--- config.mk ---
export PLATFORM = asap7
export DESIGN_NAME = alu_issue_ctrl
export DESIGN_NICKNAME = d
export VERILOG_FILES = /design/src/rtl/alu_issue_ctrl.sv
export SDC_FILE = /design/constraint.sdc
export NUM_CORES = 1
export LEC_CHECK = 0
export ABC_AREA = 0
export BUFFER_PORTS_ARGS = -buffer_cell BUFx2_ASAP7_75t_R
export CAP_MARGIN = 30
export CORE_MARGIN = 1
export CORE_UTILIZATION = 56
export CORNER = BC
export DETAILED_ROUTE_END_ITERATION = 7
export PLACE_DENSITY = 0.95
export SYNTH_ARGS = -nofsm -noshare
export SYNTH_HDL_FRONTEND = slang
export SYNTH_SLANG_ARGS = --single-unit
--- constraint.sdc ---
# times in ps, capacitances in fF
create_clock -name clk -period 520 [get_ports clk]
set_input_delay 104 -clock clk [delete_from_list [all_inputs] [get_ports clk]]
set_output_delay 104 -clock clk [all_outputs]
set_load 10 [all_outputs]
--- src/rtl/alu_issue_ctrl.sv ---
// Issue/sequencing controller: takes one instruction from decode, serialises rs1/rs2
// onto the ALU operand bus, waits for the ALU result (with timeout) and hands it to writeback.
module alu_issue_ctrl #(
   parameter int BUS     = 32,
   parameter int OPCODE  = 11,
   parameter int RD_W    = 5,
   parameter int TIMEOUT = 16
) (
   input  logic              clk,
   input  logic              rst,
   input  logic              iss_valid,
   output logic              iss_ready,
   input  logic [OPCODE-1:0] iss_op_code,
   input  logic [BUS-1:0]    iss_rs1,
   input  logic [BUS-1:0]    iss_rs2,
   input  logic [BUS-1:0]    iss_imm,
   input  logic              iss_use_imm,
   input  logic [RD_W-1:0]   iss_rd,
   output logic [OPCODE-1:0] alu_op_code,
   output logic [BUS-1:0]    alu_imme_value,
   output logic [BUS-1:0]    alu_rs_data,
   output logic              alu_rs_data_sel,
   output logic              alu_rs_data_valid,
   input  logic [BUS-1:0]    alu_out,
   input  logic              alu_valid_out,
   input  logic              alu_op_done,
   output logic              wb_valid,
   input  logic              wb_ready,
   output logic [BUS-1:0]    wb_data,
   output logic [RD_W-1:0]   wb_rd,
   output logic              wb_err,
   output logic              busy
);

   localparam int CNT_W = (TIMEOUT > 2) ? $clog2(TIMEOUT) : 1;
   localparam logic [CNT_W-1:0] CNT_LAST = CNT_W'(TIMEOUT - 1);

   typedef enum logic [2:0] {
      ST_IDLE     = 3'd0,
      ST_SEND_RS1 = 3'd1,
      ST_SEND_RS2 = 3'd2,
      ST_WAIT     = 3'd3,
      ST_DONE     = 3'd4
   } state_t;

   state_t            state_q;
   logic [CNT_W-1:0]  cnt_q;
   logic [BUS-1:0]    rs2_q;
   logic              use_imm_q;
   logic [RD_W-1:0]   rd_q;
   logic [OPCODE-1:0] op_code_q;
   logic [BUS-1:0]    imm_q;
   logic [BUS-1:0]    rs_data_q;
   logic              rs_sel_q;
   logic              rs_vld_q;
   logic              wb_valid_q;
   logic [BUS-1:0]    wb_data_q;
   logic [RD_W-1:0]   wb_rd_q;
   logic              wb_err_q;

   // A new issue is only taken once the writeback slot is free (or being freed this cycle),
   // so a result capture can never overwrite a pending result.
   assign iss_ready         = (state_q == ST_IDLE) && (!wb_valid_q || wb_ready);
   assign busy              = (state_q != ST_IDLE);
   assign alu_op_code       = op_code_q;
   assign alu_imme_value    = imm_q;
   assign alu_rs_data       = rs_data_q;
   assign alu_rs_data_sel   = rs_sel_q;
   assign alu_rs_data_valid = rs_vld_q;
   assign wb_valid          = wb_valid_q;
   assign wb_data           = wb_data_q;
   assign wb_rd             = wb_rd_q;
   assign wb_err            = wb_err_q;

   always_ff @(posedge clk) begin
      if (rst) begin
         state_q    <= ST_IDLE;
         cnt_q      <= '0;
         rs2_q      <= '0;
         use_imm_q  <= 1'b0;
         rd_q       <= '0;
         op_code_q  <= '0;
         imm_q      <= '0;
         rs_data_q  <= '0;
         rs_sel_q   <= 1'b0;
         rs_vld_q   <= 1'b0;
         wb_valid_q <= 1'b0;
         wb_data_q  <= '0;
         wb_rd_q    <= '0;
         wb_err_q   <= 1'b0;
      end else begin
         if (wb_valid_q && wb_ready) begin
            wb_valid_q <= 1'b0;
         end
         case (state_q)
            ST_IDLE: begin
               if (iss_valid && iss_ready) begin
                  rs2_q     <= iss_rs2;
                  use_imm_q <= iss_use_imm;
                  rd_q      <= iss_rd;
                  op_code_q <= iss_op_code;
                  imm_q     <= iss_imm;
                  rs_data_q <= iss_rs1;
                  rs_sel_q  <= 1'b0;
                  rs_vld_q  <= 1'b1;
                  state_q   <= ST_SEND_RS1;
               end
            end
            ST_SEND_RS1: begin
               if (!use_imm_q) begin
                  rs_data_q <= rs2_q;
                  rs_sel_q  <= 1'b1;
                  rs_vld_q  <= 1'b1;
                  state_q   <= ST_SEND_RS2;
               end else begin
                  rs_vld_q  <= 1'b0;
                  cnt_q     <= '0;
                  state_q   <= ST_WAIT;
               end
            end
            ST_SEND_RS2: begin
               rs_vld_q <= 1'b0;
               cnt_q    <= '0;
               state_q  <= ST_WAIT;
            end
            ST_WAIT: begin
               if (alu_valid_out) begin
                  wb_data_q  <= alu_out;
                  wb_rd_q    <= rd_q;
                  wb_err_q   <= 1'b0;
                  wb_valid_q <= 1'b1;
                  state_q    <= alu_op_done ? ST_IDLE : ST_DONE;
               end else if (cnt_q == CNT_LAST) begin
                  wb_data_q  <= '0;
                  wb_rd_q    <= rd_q;
                  wb_err_q   <= 1'b1;
                  wb_valid_q <= 1'b1;
                  state_q    <= ST_IDLE;
               end else begin
                  cnt_q <= cnt_q + 1'b1;
               end
            end
            ST_DONE: begin
               if (alu_op_done) begin
                  state_q <= ST_IDLE;
               end
            end
            default: state_q <= ST_IDLE;
         endcase
      end
   end

endmodule
### After elaboration in Yosys (flattened, before gate mapping)

Index checks and enable logic that the tools add are counted.

* flip-flop bits (word level): 161
* logic and storage cells: 74
* output and inout bits: 118

* reductions and logical operators: 17
* add/sub/neg operators: 1
* eq/ne operators: 12
* muxes and demuxes: 30

Operator list (count)
* 32-bit 2-to-1 mux: 4
* 32-bit one-hot mux with 2 select lines: 1
* 3-bit 2-to-1 mux: 5
* 3-bit one-hot mux with 5 select lines: 1
* 4-bit 2-to-1 mux: 3
* 4-bit one-hot mux with 3 select lines: 1
* 1-bit 2-to-1 mux: 11
* 5-bit 2-to-1 mux: 2
* 2-bit inequality test (second input constant): 5
* 3-bit nonzero test: 3
* 3-bit by 2-bit == test with 1-bit output (second input constant): 2
* 2-bit AND reduction: 3
* 3-bit AND reduction: 2
* 4-bit by 1-bit adder with 4-bit output (second input constant): 1
* 4-bit == test (second input constant): 1
* 4-bit AND reduction: 1
* 2-bit nonzero test: 2
* 3-bit by 1-bit == test with 1-bit output (second input constant): 1
* 3-bit == test (second input constant): 1
* 1-bit logical AND: 3
* 3-bit logical NOT: 1
* 3-bit inequality test (second input constant): 1
* 1-bit one-hot mux with 3 select lines: 1
* 2-bit by 1-bit inequality test with 1-bit output (second input constant): 1
* other kinds (3): 3

### Logic depth before layout (Yosys ltp)

Gate-level depths: netlist of run 1.

* depth in word-level cells: 6
* depth in mapped cells: 8
* mapped depth without buffers: 5

### Least setup slack after synthesis of run 1

Ideal clock, no wire load.

* kind: register to output
* from: register state_q[1]
* to: output port iss_ready
* arrival time: 199.8 ps
* required time: 416.0 ps
* cell stages (with the launch flop): 6
* slack: 216.2 ps
* buffers on the path: 2
* cells stage by stage: DFFHQNx1 AND3x2 BUFx2 BUFx2 INVx1 NOR2x1

* longest elaborated chain between the ends: 2

Ends and longest elaborated chain
* start: declaration: line 46 `state_t state_q;`
* start signal: assignment: line 132 `state_q <= alu_op_done ? ST_IDLE : ST_DONE;`
* 3-bit logical NOT: line 63 `assign iss_ready = (state_q == ST_IDLE) && (!wb_valid_q || wb_ready);`
* 1-bit logical AND: line 63
* end: declaration: line 12 `output logic iss_ready,`

Every way passes these cells.

### Final worst setup path of run 1

* from: register state_q[2]
* to: output port iss_ready

The elaborated chain is that of the path after synthesis.

==> results of run 1 <==
## layer usage
metal	wire, um	vias to the layer above	track usage, %
M1	-	2960	-
M2	762	3986	24.6
M3	1040	617	21.8
M4	329	161	6.25
M5	150	0	4.91
M6	0	0	0
M7	0	-	0
## worst max-delay path: stages, from the launching register on
cell and delay (ps):
DFFHQNx1 57, AND3x2 77, INVx1 22, NOR2x1 11
BUFx2 27
## through the flow
step,setup slack [ps],hold WS [ps]
after detailed placement,176,40.1
after global routing,126,41.5
after global placement,149,40.1
after CTS,149,40.9
after floorplan,216,39.0
final,141,40.5
## kinds of logic (layout without fill, tap and decap cells)
group	after synthesis	after routing	share of synthesized area, %
and+or+nand+nor	131	131	11.9
AOI/OAI and AO/OA	248	248	29.7
buffers and inverters	193	433	10.9
xor gates and xnor gates	2	2	0.323
DFF	161	161	47.2
## path summary, 6_finish.rpt
check | start | endpoint | slack (ps) | cells after the start
worst min-delay path | alu_rs_data[22]$_SDFFE_PP0P_ | alu_rs_data[22]$_SDFFE_PP0P_ | 40 | 1
worst max-delay path | state_q[2]$_SDFFE_PP0P_ | iss_ready | 141 | 4
worst min register to register | alu_rs_data[22]$_SDFFE_PP0P_ | alu_rs_data[22]$_SDFFE_PP0P_ | 40 | 1
worst max register to register | state_q[0]$_SDFFE_PP0P_ | alu_rs_data[15]$_SDFFE_PP0P_ | 220 | 5
## cell type report
| type | instances | area [um^2] |
|---|---|---|
| flip-flops and latches | 161 | 46.9 |
| clock buffers | 24 | 5.70 |
| well taps | 98 | 2.86 |
| clock inverters | 8 | 1.62 |
| multi-input cells | 381 | 41.6 |
| repair buffers | 273 | 20.3 |
| fillers | 823 | 51.1 |
| inverters | 128 | 5.61 |
## power breakdown
group / switching (mW) / internal [mW] / leakage, nW / total [mW]
clock network: 0.201 / 0.325 / 6.20 / 0.526
logic: 0.464 / 0.266 / 41.6 / 0.730
registers: 0.0492 / 0.618 / 26.1 / 0.668
## cell usage in the layout, fill, tap and decap left out, drive strengths merged, types with 2 or more instances in the layout
cell type and n:
CKINVDC 4, AO21 52, NAND2 74, BUF 297, OA211 122, AOI211 33
AO31 2, AND3 3, OR2 6, NOR2 5, DFFHQN 161, AO32 32
OR3 3, AND4 2, AND2 36, INV 132, OA21 5
## registers in the layout (all words and copies together), names as in the netlist
signal             count
use_imm_q              1
rd_q                   5
alu_op_code           11
alu_rs_data_sel        1
state_q                3
rs2_q                 32
wb_data               32
wb_err                 1
alu_imme_value        32
wb_valid               1
alu_rs_data_valid      1
alu_rs_data           32
wb_rd                  5
cnt_q                  4
## synthesized netlist by cell type, drive strengths merged
| master | instances | area, um^2 |
|---|---|---|
| AO32 | 32 | 3.73 |
| OR4 | 1 | 0.102 |
| AO31 | 2 | 0.467 |
| BUF | 65 | 5.19 |
| NOR2 | 5 | 0.437 |
| OR2 | 6 | 0.525 |
| XOR2 | 1 | 0.160 |
| OR3 | 3 | 0.277 |
| NAND2 | 74 | 6.65 |
| OA211 | 122 | 14.2 |
| XNOR2 | 1 | 0.160 |
| INV | 128 | 5.60 |
| AND2 | 36 | 3.15 |
| DFFHQN | 161 | 46.9 |
| OAI22 | 1 | 0.146 |
| AND3 | 3 | 0.277 |
| AND4 | 2 | 0.204 |
| NAND3 | 1 | 0.160 |
| OA21 | 5 | 0.510 |
| AOI211 | 33 | 5.77 |
| OAI21 | 1 | 0.117 |
| AO21 | 52 | 4.55 |
==> results.toml, run 1 <==
[cts]
root_buffer = "BUFx4"
clk_pin_slew_ps = 14
clk_path_buf_depth = 2
cts-resized-gates = 0
cts_sinks = 161
cts_tree = "built"
cts.htree.levels = 4
cts_setup_buffers = 0
clk_latency_ps = 61
cts_buffers = 17
hold_buffers = 0

[logic_synthesis]
syn_area_um2 = 99.4
synth_cells = 735
synth_area_per_cell_um2 = 0.135
ys_warn_count = 1
synth.distinct_cells = 28
syn_nets = 886
yosys_register_bits = 161
ys_seq_area_share_pct = 47.2

[sta]
slew_headroom_pct = 46.9
setup_tns_ps = 0
tightest_slew_ps = 170
setup_viol = 0
rsz0062_at_grt = "false"
period_share_pct = 72.9
skew_ps = 3.71
maxSlewViolCount = 0
final-hold-violation-count = 0
post-route-min-period_ps = 379
clock.fmax_ghz = 2.64

[place]
placedCellCount = 1041
io_buffer_count = 268
place_area_um2 = 117
dp.final_hpwl_um = 1590
place_congestion = 0.563

[floorplan]
num_rows = 49
fp.dieArea_um2 = 235
die_w_um = 15.3
start_util_pct = 56.5
boundaryPins = 269
die_h_um = 15.3
coreArea_um2 = 176

[detailed_routing]
antenna_left = 0
wl_um = 2280
firstDrtPassIters = 4
post_drt_wl_per_cell_um = 2.12
vias_per_cell = 7.20
remaining_drc_errors = 0
via_count = 7724
drtIter0Drc = 232

[worst_setup_path]
crit_path_max_fanout = 47
start_kind = "flop"
crit_path_end_kind = "output port"
crit_arrival_ps = 275
path_class = "flop to output port"
cp_data_required_time_ps = 416

[cells_and_area]
stdcell_area_um2 = 125
fin_util_pct = 70.9
num_antenna_cells = 0
layout-drive-gt1-share_pct = 49.6
area_delta_synth_final_pct = 25.4
nets = 1113
stdcell_count = 1073

[global_route]
grt-ovfl-total = 0
grt_pass1_wl_um = 3500
grt_pass1_vias = 7346
grt_max_degree = 114
grt_util_all_layers_pct = 11.6

[power]
leakagePower_nw = 73.9
vdd_ir_drop_max_v = 0.00458
powerDensity_nw_per_um2 = 15400
p_total_mw = 1.92

[run]
cap_violations = 0

[hold_path]
hold_path_class = "flop to flop"

[status]
status = "complete, no violations"
No activity file was read; power rests on OpenSTA's default activity.
==> run 2: changes to the inputs <==
CORE_UTILIZATION = 52   (was 56)
PLACE_DENSITY = 0.92   (was 0.95)
clock period = 382 ps   (was 520 ps; I/O delays follow)
==> run 2 against run 1 <==
Combinational power rose by 36%; final area fell by 1.0%; worst setup slack got worse by 72 ps; non-clock buffer count rose by 4; sequential share of layout area rose by 0.39 points; register-to-register slack got worse by 130 ps; via count fell by 1.9%; count of clock-buffer cells in the layout fell by 1; wire length rose by 0.22%; largest power group unchanged.
==> results.toml, run 2 (synthesis results as in run 1) <==
[cts]
cts_tree = "built"
hold_buffers = 0
cts_buffers = 17
cts.htree.levels = 4
clk_pin_slew_ps = 12
cts_setup_buffers = 0
root_buffer = "BUFx4"
cts_sinks = 161
cts-resized-gates = 0
clk_path_buf_depth = 2
clk_latency_ps = 64

[cells_and_area]
nets = 1117
fillCellCount = 844
area_delta_synth_final_pct = 24.2
layout_common_cells = "BUFx2 (269), DFFHQNx1 (161), INVx1 (127)"
stdcell_area_um2 = 123
num_antenna_cells = 0
layout_commonest_cell = "BUFx2"
layout-drive-gt1-share_pct = 49.8

[sta]
period_share_pct = 82.0
final-hold-violation-count = 0
tightest_slew_ps = 144
maxSlewViolCount = 0
post-route-min-period_ps = 313
skew_ps = 5.93
clock.fmax_ghz = 3.19
rsz0062_at_grt = "false"
setup_viol = 0
setup_tns_ps = 0
slew_headroom_pct = 55.1

[detailed_routing]
drtIter0Drc = 239
remaining_drc_errors = 0
via_count = 7581
vias_per_cell = 7.03
antenna_left = 0
wl_um = 2290
post_drt_wl_per_cell_um = 2.12
firstDrtPassIters = 4

[worst_setup_path]
timing.rr.start = "state_q[0]$_SDFFE_PP0P_"
crit_path_end_kind = "output port"
cp_data_required_time_ps = 306
r2r_end = "alu_rs_data[14]$_SDFFE_PP0P_"
reg2reg_depth = 5
crit_arrival_ps = 237
max_stage_delay_ps = 56
path_class = "flop to output port"
crit_chain = "AND3x2 -> INVx1 -> NOR2x1 -> BUFx2"
crit_start = "state_q[2]$_SDFFE_PP0P_"
start_kind = "flop"
crit_path_max_fanout = 21
critPathSlowestCell = "DFFHQNx1"
reg2reg_slack_ps = 95

[hold_path]
whs_endpoint = "state_q[2]$_SDFFE_PP0P_"
hold_path_startpoint = "alu_op_done"
whs_path_depth = 2
hold_path_class = "input pin to flop"

[power]
clkPwrFrac_pct = 24.3
p_total_mw = 2.51
netSwitchingFraction_pct = 38.2
power.net_switching_mw = 0.960
sequentialPowerShare_pct = 36.1
vdd_ir_drop_max_v = 0.00599
p_int_mw = 1.55
leakagePower_nw = 73.2
powerDensity_nw_per_um2 = 20400
p_comb_share_pct = 39.6

[place]
io_buffer_count = 268
place_area_um2 = 117
place_congestion = 0.561
dp.final_hpwl_um = 1630

[global_route]
grt_pass1_wl_um = 3520
grt_pass1_vias = 7214
grt_max_degree = 69
grt-ovfl-total = 0
grt_util_all_layers_pct = 10.9

[floorplan]
die_h_um = 15.8
num_rows = 50
die_w_um = 15.8
boundaryPins = 269
start_util_pct = 53.5
coreArea_um2 = 186
fp.dieArea_um2 = 250

[status]
status = "complete, no violations"

[run]
cap_violations = 0
-- run 2: through the flow --
stage	instances	worst slack, ps	utilization, %	hold slack [ps]
5_1_grt	1079	58.1	66.4	14.2
6_report	1079	68.9	66.4	18.4
3_5_place_dp	1046	102	63.2	40.0
3_3_place_gp	1046	104	63.2	40.1
4_1_cts	1078	71.9	66.2	19.5
2_1_floorplan	735	106	-	39.0
-- run 2: layer usage --
metal  routed length, um  global-route usage (%)  vias up
M1                     -                       -     2968
M3                  1010                    20.3      601
M4                   358                    5.72      156
M2                   773                    23.3     3854
M5                   144                    4.38        2
M7                     0                       0        -
M6                     0                       0        0
-- run 2: area by class of cell --
type / count / area (um^2) / area share, %
clock buffers: 23 / 4.58 / 3.71
well taps: 100 / 2.92 / 2.36
inverters: 128 / 5.61 / 4.55
repair buffers: 277 / 20.7 / 16.8
multi-input cells: 381 / 41.6 / 33.7
flip-flops and latches: 161 / 46.9 / 38.1
clock inverters: 9 / 1.01 / 0.816
-- run 2: critical path, delay by kind of cell (launching register included) --
family                 cells  cell delay, ps
AND/OR/NAND/NOR            2              63
buffers and inverters      2              47
flip-flops                 1              56
-- run 2: power by group through the flow --
stage	Combinational, mW	Clock, mW	Sequential, mW
2_1_floorplan	0.842	0	0.917
3_3_place_gp	0.980	0	0.926
3_5_place_dp	0.986	0	0.928
4_1_cts	0.990	0.612	0.908
5_1_grt	1.03	0.633	0.913
6_report	0.996	0.610	0.908
-- run 2: how the worst max path moves through the flow --
stage,depth (start not counted),slack (ps),end
5_1_grt,4,58,iss_ready
3_3_place_gp,6,104,wb_data[14]$_SDFFE_PP0P_
6_report,4,69,iss_ready
2_1_floorplan,5,106,iss_ready
3_5_place_dp,6,102,wb_data[12]$_SDFFE_PP0P_
4_1_cts,4,72,iss_ready
